### config.mk
export PLATFORM = ihp-sg13g2
export DESIGN_NAME = seq_restoring_divider
export DESIGN_NICKNAME = d
export VERILOG_FILES = /design/src/rtl/alu_pkg.sv /design/src/rtl/div_sub_step.sv /design/src/rtl/seq_restoring_divider.sv
export SDC_FILE = /design/constraint.sdc
export NUM_CORES = 1
export LEC_CHECK = 0
export BUFFER_PORTS_ARGS = -buffer_cell sg13g2_buf_1
export CAP_MARGIN = 10
export CORE_MARGIN = 25
export CORE_UTILIZATION = 61
export DETAILED_ROUTE_END_ITERATION = 7
export GPL_TIMING_DRIVEN = 0
export PLACE_DENSITY = 0.83
export SLEW_MARGIN = 20
export SYNTH_ARGS = -nofsm -noshare
export SYNTH_HDL_FRONTEND = slang
export SYNTH_SLANG_ARGS = --single-unit
### constraint.sdc
create_clock -name clk -period 4.6 [get_ports clk]
set_input_delay 0.23 -clock clk [delete_from_list [all_inputs] [get_ports clk]]
set_output_delay 0.23 -clock clk [all_outputs]
set_load 0.005 [all_outputs]
### src/rtl/alu_pkg.sv
// alu_pkg: shared FSM state type and width constants for the ALU divider
package alu_pkg;
  typedef enum logic [1:0] {IDLE, CALC, DONE} state_t;
  localparam int WIDTH_DEF = 8;
  localparam int CNT_W_DEF = $clog2(WIDTH_DEF + 1);
endpackage

### src/rtl/div_sub_step.sv
// div_sub_step: combinational generate/propagate subtract a-b with borrow-out
module div_sub_step #(
  parameter int N = 9
) (
  input  logic [N-1:0] a,
  input  logic [N-1:0] b,
  output logic [N-1:0] diff,
  output logic         borrow
);
  logic [N-1:0] g, p;
  assign g = a & ~b;
  assign p = ~(a ^ b);
  // ripple the carry of a + ~b + 1; a missing final carry means a borrow
  always_comb begin
    logic c;
    c = 1'b1;
    diff = '0;
    for (int i = 0; i < N; i++) begin
      diff[i] = p[i] ^ c;
      c = g[i] | (p[i] & c);
    end
    borrow = ~c;
  end
endmodule

### src/rtl/seq_restoring_divider.sv
// seq_restoring_divider: multi-cycle restoring divider; SIGNED_DIV_EN adds signed_op for truncating signed division
module seq_restoring_divider
  import alu_pkg::*;
#(
  parameter int WIDTH = WIDTH_DEF
) (
  input  logic             clk,
  input  logic             rst_n,
  input  logic             in_valid,
  output logic             in_ready,
  input  logic [WIDTH-1:0] dividend,
  input  logic [WIDTH-1:0] divisor,
`ifdef SIGNED_DIV_EN
  input  logic             signed_op,
`endif
  output logic             out_valid,
  input  logic             out_ready,
  output logic [WIDTH-1:0] quotient,
  output logic [WIDTH-1:0] remainder,
  output logic             div_by_zero,
  output logic             busy
);
  localparam int CW = $clog2(WIDTH + 1);
  state_t state;
  logic [WIDTH-1:0] q_r, d_r, r_r, q_nx, r_lo, a_mag, b_mag;
  logic [WIDTH:0] t, diff, r_nx;
  logic [CW-1:0] cnt;
  logic borrow, neg_q, neg_r, sg, unused_msb;
`ifdef SIGNED_DIV_EN
  assign sg = signed_op;
`else
  assign sg = 1'b0;
`endif
  assign a_mag = (sg && dividend[WIDTH-1]) ? -dividend : dividend;
  assign b_mag = (sg && divisor[WIDTH-1]) ? -divisor : divisor;
  assign t = {r_r, q_r[WIDTH-1]};
  div_sub_step #(.N(WIDTH + 1)) u_sub (
    .a(t),
    .b({1'b0, d_r}),
    .diff(diff),
    .borrow(borrow)
  );
  assign r_nx = borrow ? t : diff;
  assign r_lo = r_nx[WIDTH-1:0];
  assign unused_msb = r_nx[WIDTH];
  assign q_nx = {q_r[WIDTH-2:0], ~borrow};
  assign in_ready = (state == IDLE);
  assign busy = (state != IDLE);
  // control FSM: accept operands, iterate one trial subtraction per clock, hold result until taken
  always_ff @(posedge clk or negedge rst_n) begin
    if (!rst_n) begin
      state <= IDLE;
      q_r <= '0;
      d_r <= '0;
      r_r <= '0;
      cnt <= '0;
      neg_q <= 1'b0;
      neg_r <= 1'b0;
      quotient <= '0;
      remainder <= '0;
      div_by_zero <= 1'b0;
      out_valid <= 1'b0;
    end else begin
      case (state)
        IDLE: if (in_valid) begin
          q_r <= a_mag;
          d_r <= b_mag;
          r_r <= '0;
          cnt <= '0;
          neg_q <= sg && (dividend[WIDTH-1] ^ divisor[WIDTH-1]);
          neg_r <= sg && dividend[WIDTH-1];
          if (divisor == '0) begin
            state <= DONE;
            quotient <= '1;
            remainder <= dividend;
            div_by_zero <= 1'b1;
            out_valid <= 1'b1;
          end else begin
            state <= CALC;
          end
        end
        CALC: begin
          q_r <= q_nx;
          r_r <= r_lo;
          cnt <= cnt + CW'(1);
          if (cnt == CW'(WIDTH - 1)) begin
            state <= DONE;
            out_valid <= 1'b1;
            quotient <= neg_q ? -q_nx : q_nx;
            remainder <= neg_r ? -r_lo : r_lo;
          end
        end
        DONE: if (out_ready) begin
          state <= IDLE;
          out_valid <= 1'b0;
          div_by_zero <= 1'b0;
        end
        default: state <= IDLE;
      endcase
    end
  end
endmodule

; After elaboration in Yosys (flattened, before gate mapping)
; Index checks and enable logic that the tools add are counted.
[word_totals]
register_bits = 48
in_bits = 20
output_inout_bits = 20
word_cells = 84
[classes]
addsub = 1
n_eq_ne = 7
muxes = 26
bitwise = 29
reduce_logical = 12
[ops]
columns = operator, count
row1 = 2-to-1 mux 8 bit, 9
row2 = one-hot mux 8 bit (2 select lines), 4
row3 = bitwise AND 9 bit, 1
row4 = NOT 8 -> 9 bit, 1
row5 = NOT 9 bit, 1
row6 = OR 1 bit, 9
row7 = bitwise XOR 9 x 8 -> 9 bit, 1
row8 = bitwise AND 1 bit, 8
row9 = zero test 8 bit, 1
row10 = 2-to-1 mux 2 bit, 4
row11 = one-hot mux 4 bit (2 select lines), 1
row12 = AND reduction 4 bit, 2
row13 = bitwise XOR 1 bit, 7
row14 = != test 2 bit (second input constant), 3
row15 = one-hot mux 2 bit (3 select lines), 1
row16 = nonzero test 2 bit, 3
row17 = AND reduction 5 bit, 1
row18 = adder 4 x 1 -> 4 bit (second input constant), 1
row19 = == test 4 x 3 -> 1 bit (second input constant), 1
row20 = 2-to-1 mux 1 bit, 4
row21 = 2-to-1 mux 4 bit, 1
row22 = AND reduction 2 bit, 2
row23 = one-hot mux 1 bit (3 select lines), 1
row24 = AND reduction 3 bit, 1
row25 = 7 further kinds, 7

; Depth between registers and ports, before layout
; Gate-level depths: netlist of run 1.
[logic_depth]
word_depth = 22
mapped_depth = 9
ltp_nobuf = 8

; Modules after synthesis
; From an unflattened synthesis of run 1, not the netlist that was laid out.
[hier_totals]
hier_cells = 269
hier_area_um2 = 5031.0
[modules_own_cells]
columns = module, instances, cells_each, area_per_inst_um2, seq_area_each_um2
row1 = seq_restoring_divider, 1, 183, 4127.4, 2351.5
row2 = div_sub_step, 1, 86, 903.6, 0.0

; Least setup slack after synthesis of run 1
; No wires, ideal clock.
[synth_path]
kind = register -> register
startpoint = reg d_r[2]
endpoint = reg remainder[7]
setup_time_ps = 119
t_arrival_ps = 1313
t_required_ps = 4481
path_slack_ps = 3168
stages_incl_launch_ff = 9
n_path_buf = 0
synth_period_minus_slack_ps = 1432
path_cell_list = dfrbpq_1 nor2b_1 a221oi_1 a221oi_1 or3_1 and2_1 xnor2_1 mux2_1 a21o_1
[synth_via]
elab_chain_len = 19
word_cells_on_any_way = 22
classes_between = 3 x mux / 19 x bitwise
[synth_lines]
columns = element, line_no
row1 = start: declaration, seq_restoring_divider.sv:25  ; logic [WIDTH-1:0] q_r, d_r, r_r, q_nx, r_lo, a_mag, b_mag;
row2 = start signal: assignment, seq_restoring_divider.sv:67  ; d_r <= b_mag;
row3 = bitwise XOR 9 x 8 -> 9 bit, div_sub_step.sv:12  ; assign p = ~(a ^ b);
row4 = NOT 9 bit, div_sub_step.sv:12
row5 = bitwise AND 1 bit, div_sub_step.sv:20  ; c = g[i] | (p[i] & c);
row6 = OR 1 bit *, div_sub_step.sv:20
row7 = bitwise AND 1 bit *, div_sub_step.sv:20
row8 = OR 1 bit *, div_sub_step.sv:20
row9 = bitwise AND 1 bit *, div_sub_step.sv:20
row10 = OR 1 bit *, div_sub_step.sv:20
row11 = (+3 left out), --
row12 = OR 1 bit *, div_sub_step.sv:20
row13 = bitwise AND 1 bit, div_sub_step.sv:20
row14 = OR 1 bit, div_sub_step.sv:20
row15 = bitwise AND 1 bit, div_sub_step.sv:20
row16 = OR 1 bit, div_sub_step.sv:20
row17 = 2-to-1 mux 8 bit *, seq_restoring_divider.sv:43  ; assign r_nx = borrow ? t : diff;
row18 = 2-to-1 mux 8 bit *, seq_restoring_divider.sv:86  ; if (cnt == CW'(WIDTH - 1)) begin
row19 = one-hot mux 8 bit (2 select lines) *, seq_restoring_divider.sv:64  ; case (state)
row20 = end signal: assignment, seq_restoring_divider.sv:75  ; remainder <= dividend;
row21 = end signal: assignment, seq_restoring_divider.sv:90  ; remainder <= neg_r ? -r_lo : r_lo;
row22 = end: declaration, seq_restoring_divider.sv:19  ; output logic [WIDTH-1:0] remainder,
; Mark *: on every way between the ends. The rest lies on a longest branch, timed or not. The select of a mux whose other input is x is not followed.
; A chain may end at the register's enable or synchronous reset.

; Worst setup path after layout of run 1
[layout_path]
startpoint = reg state[0]
endpoint = reg remainder[1]
[layout_via]
elab_chain_len = 3
word_cells_on_any_way = 8
classes_between = 4 x eq/ne / 1 x mux / 3 x reduce/logical
[layout_lines]
columns = element, line_no
row1 = start: declaration, seq_restoring_divider.sv:24  ; state_t state;
row2 = start signal: assignment, seq_restoring_divider.sv:52  ; state <= IDLE;
row3 = start signal: assignment, seq_restoring_divider.sv:73  ; state <= DONE;
row4 = start signal: assignment, seq_restoring_divider.sv:79  ; state <= CALC;
row5 = == test 2 x 1 -> 1 bit or zero test 2 bit (tied branches), seq_restoring_divider.sv:64
row6 = != test 2 bit (no line) (tied with other cells), --
row7 = AND reduction 4 bit (no line), --
; Parallel ways exist; a longest one is shown, timed or not.

==> results by group, run 1 <==
Routing
  • Metal2 WL: 4.62 mm
  • DRC viols: 0
  • Drt pass-1 iters: 4
  • ANT nets after route: 0
  • Vias/cell: 6.38
  • Initial DRC Count: approximately 130
  • Routed vias: between 2000 and 2500
  • Final WL: between 9 and 10 mm
  • WL Metal3: 4.04 mm
  • Metal4 Wirelength: 527 microns
  • Routed WL per cell: 27.0 microns

Global routing
  • Number of global-route vias before repair: 2260
  • First-pass GRT wire length: 14.8 mm
  • Largest net degree at the start of global routing: 9
  • Initial antenna violation count: 0
  • Global route overflow: 0
  • All-layer global routing usage: 0.0739

STA
  • Worst Tran Pin Value: approximately 0.32 ns
  • RSZ-0062 raised after global routing: no
  • Setup tns final: 0 ns
  • Final Hold Viols: 0
  • Max-fanout violation count: 0
  • Slew Limit Headroom: 0.871
  • Final period util: 0.406
  • Final setup vio count: 0
  • Tmin final: 1.87 ns
  • Fmax: 0.536 GHz
  • Clk_skew: 0.0146 ns
  • Final Slew Violations: 0
  • Setup ws final: 2.73 ns

Min path
  • Hold WC Path Type: in -> reg

CTS
  • Clock latency on the worst-skew pair: between 0.2 and 0.25 ns
  • Clk buf depth: 2
  • Clock tree root buffer cell: buf_4
  • Cts bufs inserted: 9
  • # hold bufs at CTS: 0
  • Post-CTS Setup Bufs: 0
  • CTS resizes: 0
  • TritonCTS clock tree: built
  • Clk sink count: 48
  • Clk pin slew, worst setup/hold paths: 0.05 ns
  • H-tree Lvls: 3

Layout
  • Antenna Cells: 0
  • Nets: 362
  • Share of cells above drive strength 1: 0.0471
  • Layout Utilization: 0.713
  • Finished Layout Cells: 340
  • Fillers: 327
  • Area grow syn2layout: 12.9%

Power and ir drop
  • PD cells: 353 nW/um^2
  • Maximum vdd drop: 5.42 mV
  • Static Leak: approximately 150 nW

Place
  • Pre-CTS setup slack: 2.77 ns
  • Hpwl dp: 7.34 mm
  • Placed cell count: 331
  • GP Congestion: 0.485
  • Number of I/O port buffers: 39

Synth
  • Synth Instances: 270
  • Ys Warns: 1
  • Netlist Area Pre-Place: around 4400 sq um
  • Mean area per synthesized cell: 16.4 sq um
  • Count of different cell masters after synthesis: 27
  • #FFs+latches synth: 48
  • Seq/Total Area, Yosys: 0.530
  • Post-Syn Nets: 290

Outcome
  • Status: finished clean

Die
  • Die extent in y: 135 microns
  • # Taps: 0
  • Ports: 40
  • CORE AREA: ~7000 sq um
  • DIE WIDTH: about 140 microns
  • Initial Utilization: 0.632
  • DIE AREA: 18300 sq um
  • # rows: 22

Worst setup path
  • Crit path DAT: just under 2 ns
  • CP Class: reg -> reg
  • Crit path to: remainder[1]
  • Worst Path Max Fanout: 8
  • Worst Setup End Kind: flip-flop
  • Critical R2R Capture: remainder[1]
  • R2R Path Start: state[0]
  • Kind of start point of the critical path: flip-flop
  • Reg2Reg Setup Slack: 2.73 ns
  • Worst r2r path cells: 13
  • Worst path required time: 4.72 ns
  • Worst Setup SP: state[0]

Flow run
  • Maxcap violations: 0
-- worst min-delay path by stage --
stage	start	endpoint	slack, ns	cells past startpoint
2_1_floorplan	r_r[0]	r_r[0]	0.26	2
3_5_place_dp	r_r[0]	r_r[0]	0.28	2
3_3_place_gp	r_r[0]	r_r[0]	0.27	2
6_report	out_ready	state[1]	0.15	2
5_1_grt	out_ready	state[1]	0.15	2
4_1_cts	out_ready	state[1]	0.15	2
-- through the flow --
stage / power (mW) / area [sq um] / hold slack [ns]
global route: 1.88 / 5010 / 0.154
detailed placement: 1.60 / 4880 / 0.284
floorplan: 1.37 / 4440 / 0.263
finish: 1.77 / 5010 / 0.154
CTS: 1.77 / 5010 / 0.150
global placement: 1.54 / 4720 / 0.275
-- flip-flops by register name, indices dropped and copies added, names as in the netlist --
signal and cells:
r_r 8, div_by_zero 1, q_r 8, state 2, cnt 4, out_valid 1, quotient 8, remainder 8
d_r 8
-- synth_stat cells --
master | count | area, sq um
a21o_1 | 4 | 50.8
xor2_1 | 6 | 87.1
nor2_1 | 8 | 58.1
nand2_1 | 29 | 210
nand3_1 | 10 | 90.7
inv_1 | 21 | 114
nand2b_1 | 4 | 36.3
o21ai_1 | 50 | 454
a221oi_1 | 2 | 29.0
buf_2 | 1 | 9.07
nor2b_2 | 1 | 12.7
or2_1 | 3 | 27.2
or3_1 | 3 | 38.1
nor3_1 | 1 | 9.07
xnor2_1 | 5 | 72.6
nand2_2 | 1 | 10.9
a21oi_1 | 16 | 145
a22oi_1 | 7 | 75.9
nor2b_1 | 10 | 90.7
buf_1 | 12 | 87.1
inv_2 | 2 | 14.5
dfrbpq_1 | 48 | 2350
nand4_1 | 1 | 10.9
nor4_1 | 2 | 21.8
and2_1 | 8 | 72.6
mux2_1 | 13 | 236
nor2_2 | 2 | 21.8
-- final cells by class --
cell class / instances / area, sq um / area share
buffer: 13 / 96.2 / 0.0192
timing repair buffer: 61 / 443 / 0.0883
multi-input combinational: 186 / 1860 / 0.371
clock buffer: 9 / 131 / 0.0261
sequential: 48 / 2350 / 0.469
inverter: 23 / 129 / 0.0257
-- routing by layer --
layer,vias up,part of all wire,global-route usage
Metal3,99,0.44,0.115
Metal1,1100,-,-
Metal5,-,0,0
Metal4,0,0.057,0
Metal2,970,0.50,0.189
-- cells in the final DEF, fill, tap and decap left out --
master / Yosys / layout
mux2_1: 13 / 13
a22oi_1: 7 / 7
nor2b_1: 10 / 10
a21oi_1: 16 / 16
dfrbpq_1: 48 / 48
or2_1: 3 / 3
nor3_1: 1 / 1
nand2b_1: 4 / 4
buf_2: 1 / 1
nor2b_2: 1 / 1
nand3_1: 10 / 10
buf_1: 12 / 73
buf_4: 0 / 9
inv_1: 21 / 21
o21ai_1: 50 / 50
nand2_1: 29 / 29
nand4_1: 1 / 1
inv_2: 2 / 2
nand2_2: 1 / 1
nor4_1: 2 / 2
nor2_2: 2 / 2
a221oi_1: 2 / 2
and2_1: 8 / 8
xor2_1: 6 / 6
nor2_1: 8 / 8
or3_1: 3 / 3
xnor2_1: 5 / 5
a21o_1: 4 / 4
-- critical path, cell delays in order (launching register included) --
cell	delay, ns
dfrbpq_1	0.18
buf_1	0.08
buf_1	0.14
nor2b_1	0.10
buf_1	0.10
buf_1	0.16
o21ai_1	0.09
nand2_1	0.09
nor2_2	0.09
buf_1	0.18
buf_1	0.15
buf_1	0.19
o21ai_1	0.11
a22oi_1	0.09
-- power by group --
part | total [mW] | switching, mW | internal, mW
logic | 0.682 | 0.392 | 0.290
clock network | 0.164 | 0.0916 | 0.0720
registers | 0.921 | 0.0894 | 0.831
total | 1.77 | 0.573 | 1.19
-- cells by family (layout without fill, tap and decap cells) --
| family | Yosys count | count (layout) | share of synthesized area |
|---|---|---|---|
| AND/OR/NAND/NOR | 83 | 83 | 0.160 |
| XOR/XNOR | 11 | 11 | 0.0360 |
| AO/OA/AOI/OAI | 79 | 79 | 0.170 |
| multiplexers | 13 | 13 | 0.0532 |
| buffers and inverters | 36 | 106 | 0.0507 |
| flip-flops | 48 | 48 | 0.530 |
No activity file was read; power rests on OpenSTA's default activity.
==> run 2, diff against run 1 <==
--- a/config.mk
+++ b/config.mk
@@ -8,10 +8,10 @@
 export BUFFER_PORTS_ARGS = -buffer_cell sg13g2_buf_1
 export CAP_MARGIN = 10
 export CORE_MARGIN = 25
-export CORE_UTILIZATION = 61
+export CORE_UTILIZATION = 51
 export DETAILED_ROUTE_END_ITERATION = 7
 export GPL_TIMING_DRIVEN = 0
-export PLACE_DENSITY = 0.83
+export PLACE_DENSITY = 0.73
 export SLEW_MARGIN = 20
 export SYNTH_ARGS = -nofsm -noshare
 export SYNTH_HDL_FRONTEND = slang
==> constraint.sdc (replaced) <==
create_clock -name clk -period 1.7 [get_ports clk]
set_input_delay 0.085 -clock clk [delete_from_list [all_inputs] [get_ports clk]]
set_output_delay 0.085 -clock clk [all_outputs]
set_load 0.005 [all_outputs]
==> run 2 against run 1 <==
First-iteration DRC count rose by 27%. Utilization fell by 11 points. Setup slack got worse by 2.6 ns. Cell count rose by 0.29%. Via count fell by 2.7%. Combinational power rose to 2.8 times the previous value. Critical path type unchanged. Critical endpoint unchanged. Largest power group unchanged.
==> results by group, run 2 (same netlist as run 1, synthesis figures left out) <==
Die
  • Die extent in y: 143 microns (+5.9%)
  • Initial Utilization: 0.528 (-0.104)
  • DIE WIDTH: 143 microns (+5.9%)
  • # Taps: 0 (unchanged)
  • CORE AREA: 8400 sq um (+20%)
  • Ports: 40 (unchanged)
  • # rows: 24 (+9.1%)
  • DIE AREA: 20500 sq um (+12%)

Global routing
  • Global route overflow: 0 (unchanged)
  • Largest net degree at the start of global routing: 9 (unchanged)
  • First-pass GRT wire length: 14.1 mm (-4.8%)
  • Initial antenna violation count: 0 (unchanged)
  • Number of global-route vias before repair: 2228 (-1.4%)
  • All-layer global routing usage: 0.0629 (-0.0110)

Place
  • Number of I/O port buffers: 39 (unchanged)
  • GP Congestion: 0.482 (-0.72%)
  • Hpwl dp: 7.13 mm (-2.8%)
  • Cell Area, Placed: 4870 sq um (-0.15%)
  • Pre-CTS setup slack: -0.129 ns (-2.90 ns)

STA
  • Setup ws final: 0.138 ns (-2.60 ns)
  • Slew Limit Headroom: 0.903 (+0.0320)
  • Final period util: 0.919 (+0.513)
  • Final Slew Violations: 0 (unchanged)
  • RSZ-0062 raised after global routing: no
  • Final Hold Viols: 0 (unchanged)
  • Worst Tran Pin Value: 0.243 ns (-0.0802 ns)
  • Final setup vio count: 0 (unchanged)
  • Max-fanout violation count: 0 (unchanged)
  • Fmax: 0.640 GHz (+19%)
  • Tmin final: 1.56 ns (-0.304 ns)
  • Clk_skew: 0.00513 ns (-0.00948 ns)

Routing
  • Drt pass-1 iters: 4 (unchanged)
  • Routed WL per cell: 26.3 microns (-2.8%)
  • Routed vias: 2111 (-2.7%)
  • WL Metal3: 3.98 mm (-1.4%)
  • Initial DRC Count: 170 (+27%)
  • Metal2 WL: 4.71 mm (+1.9%)
  • Metal4 Wirelength: 263 microns (-50%)
  • Final WL: 8.96 mm (-2.5%)
  • DRC viols: 0 (unchanged)
  • Vias/cell: 6.19 (-3.0%)
  • ANT nets after route: 0 (unchanged)

Power and ir drop
  • Static Leak: 233 nW (+51%)
  • Pwr Total: 4.83 mW (+170%)
  • PD cells: 954 nW/um^2 (+170%)
  • Maximum vdd drop: 7.28 mV (+34%)

Worst setup path
  • Critical path cell sequence: buf_1 -> buf_4 -> nor2b_1 -> buf_1 -> buf_2 -> o21ai_1 -> nand2_1 -> nor2_2 -> buf_8 -> buf_1 -> buf_4 -> o21ai_1 -> a22oi_1
  • Crit path DAT: 1.67 ns (-0.32 ns)
  • Critical R2R Capture: remainder[1]
  • Worst r2r path cells: 13 (unchanged)
  • Critical path's slowest cell: dfrbpq_1
  • Reg2Reg Setup Slack: 0.14 ns (-2.60 ns)
  • Worst path required time: 1.81 ns (-2.91 ns)
  • CP Class: reg -> reg
  • Worst path most repeated cell: buf_1
  • Worst Path Max Fanout: 8 (unchanged)
  • Critical Path Max Stage Delay: 0.17 ns (-0.02 ns)
  • R2R Path Start: state[0]
  • Worst Setup End Kind: flip-flop
  • Kind of start point of the critical path: flip-flop

Layout
  • Post-route cell area: 5060 sq um (+1.0%)
  • Most frequent cells in the layout: 68 x buf_1, 50 x o21ai_1, 48 x dfrbpq_1
  • Commonest non-fill, non-tap cell in the layout: buf_1
  • Antenna Cells: 0 (unchanged)
  • Share of cells above drive strength 1: 0.0674 (+0.0204)
  • Area grow syn2layout: 14.1%
  • Nets: 363 (+0.28%)
  • Fillers: 462 (+41%)

CTS
  • Cts bufs inserted: 9 (unchanged)
  • Clock tree root buffer cell: buf_4
  • Clk buf depth: 2 (unchanged)
  • Clock latency on the worst-skew pair: 0.23 ns (about the same)
  • Clk pin slew, worst setup/hold paths: 0.05 ns (about the same)
  • H-tree Lvls: 3 (unchanged)
  • TritonCTS clock tree: built
  • Clk sink count: 48 (unchanged)

Min path
  • Hold_sp: out_ready
  • WHS Path Cells: 2 (unchanged)
  • Hold WC Path Type: in -> reg
  • Hold Path End: state[1]

Outcome
  • Status: finished clean

Flow run
  • Maxcap violations: 0 (unchanged)
run 2: cell count changes in the layout (fill, tap and decap cells not counted), sizes merged:
cell	change
buf	+1
run 2: how the worst max path moves through the flow:
stage / startpoint / endpoint / slack (ns) / cells after the start
final: state[0] / remainder[1] / 0.14 / 13
after global routing: state[0] / remainder[1] / 0.01 / 13
after CTS: state[0] / remainder[1] / 0.01 / 13
after detailed placement: state[0] / remainder[1] / -0.13 / 13
after global placement: d_r[2] / remainder[7] / 0.08 / 8
after floorplan: d_r[2] / remainder[7] / 0.27 / 8
run 2: area by class of cell:
cell class	count	area, sq um	share of cell area
Sequential cell	48	2350	0.465
Multi-Input combinational cell	186	1860	0.368
Timing Repair Buffer	62	492	0.0971
Clock buffer	9	131	0.0258
Inverter	23	131	0.0258
Buffer	13	96.2	0.0190
run 2: report_power, final:
| part | internal (mW) | switching, mW |
|---|---|---|
| Clock | 0.195 | 0.236 |
| Sequential | 2.25 | 0.238 |
| Combinational | 0.848 | 1.06 |
| Total | 3.29 | 1.54 |
run 2: per-stage QoR:
| step | std cells | TNS [ns] | utilization | hold slack, ns |
|---|---|---|---|---|
| after floorplan | 270 | 0 | - | 0.167 |
| after global placement | 309 | 0 | 0.562 | 0.242 |
| after detailed placement | 330 | -1.23 | 0.580 | 0.249 |
| after CTS | 339 | 0 | 0.597 | 0.00457 |
| after global routing | 341 | 0 | 0.602 | 0.00150 |
| final | 341 | 0 | 0.602 | 0.0102 |
run 2: what timing repair did:
item,CTS,global route
hold buffers,0,0
gates resized for setup,5,6
endpoints found under the setup margin,14,20
setup buffers,0,2
pin swaps,0,1
cloned,0,0
run 2: worst max-delay path, delay by kind of cell, from the launching register on:
| family | cells | cell delay (ns) |
|---|---|---|
| AO/OA/AOI/OAI | 3 | 0.23 |
| AND/OR/NAND/NOR | 3 | 0.27 |
| flip-flops | 1 | 0.17 |
| buffers and inverters | 7 | 0.77 |
run 2: metal layers:
layer   track usage  up-vias  part of all wire
Metal1            -     1100                 -
Metal2        0.162      970              0.53
Metal3       0.0961       39              0.44
Metal4      0.00138        2             0.029
Metal5            0        -           0.00045
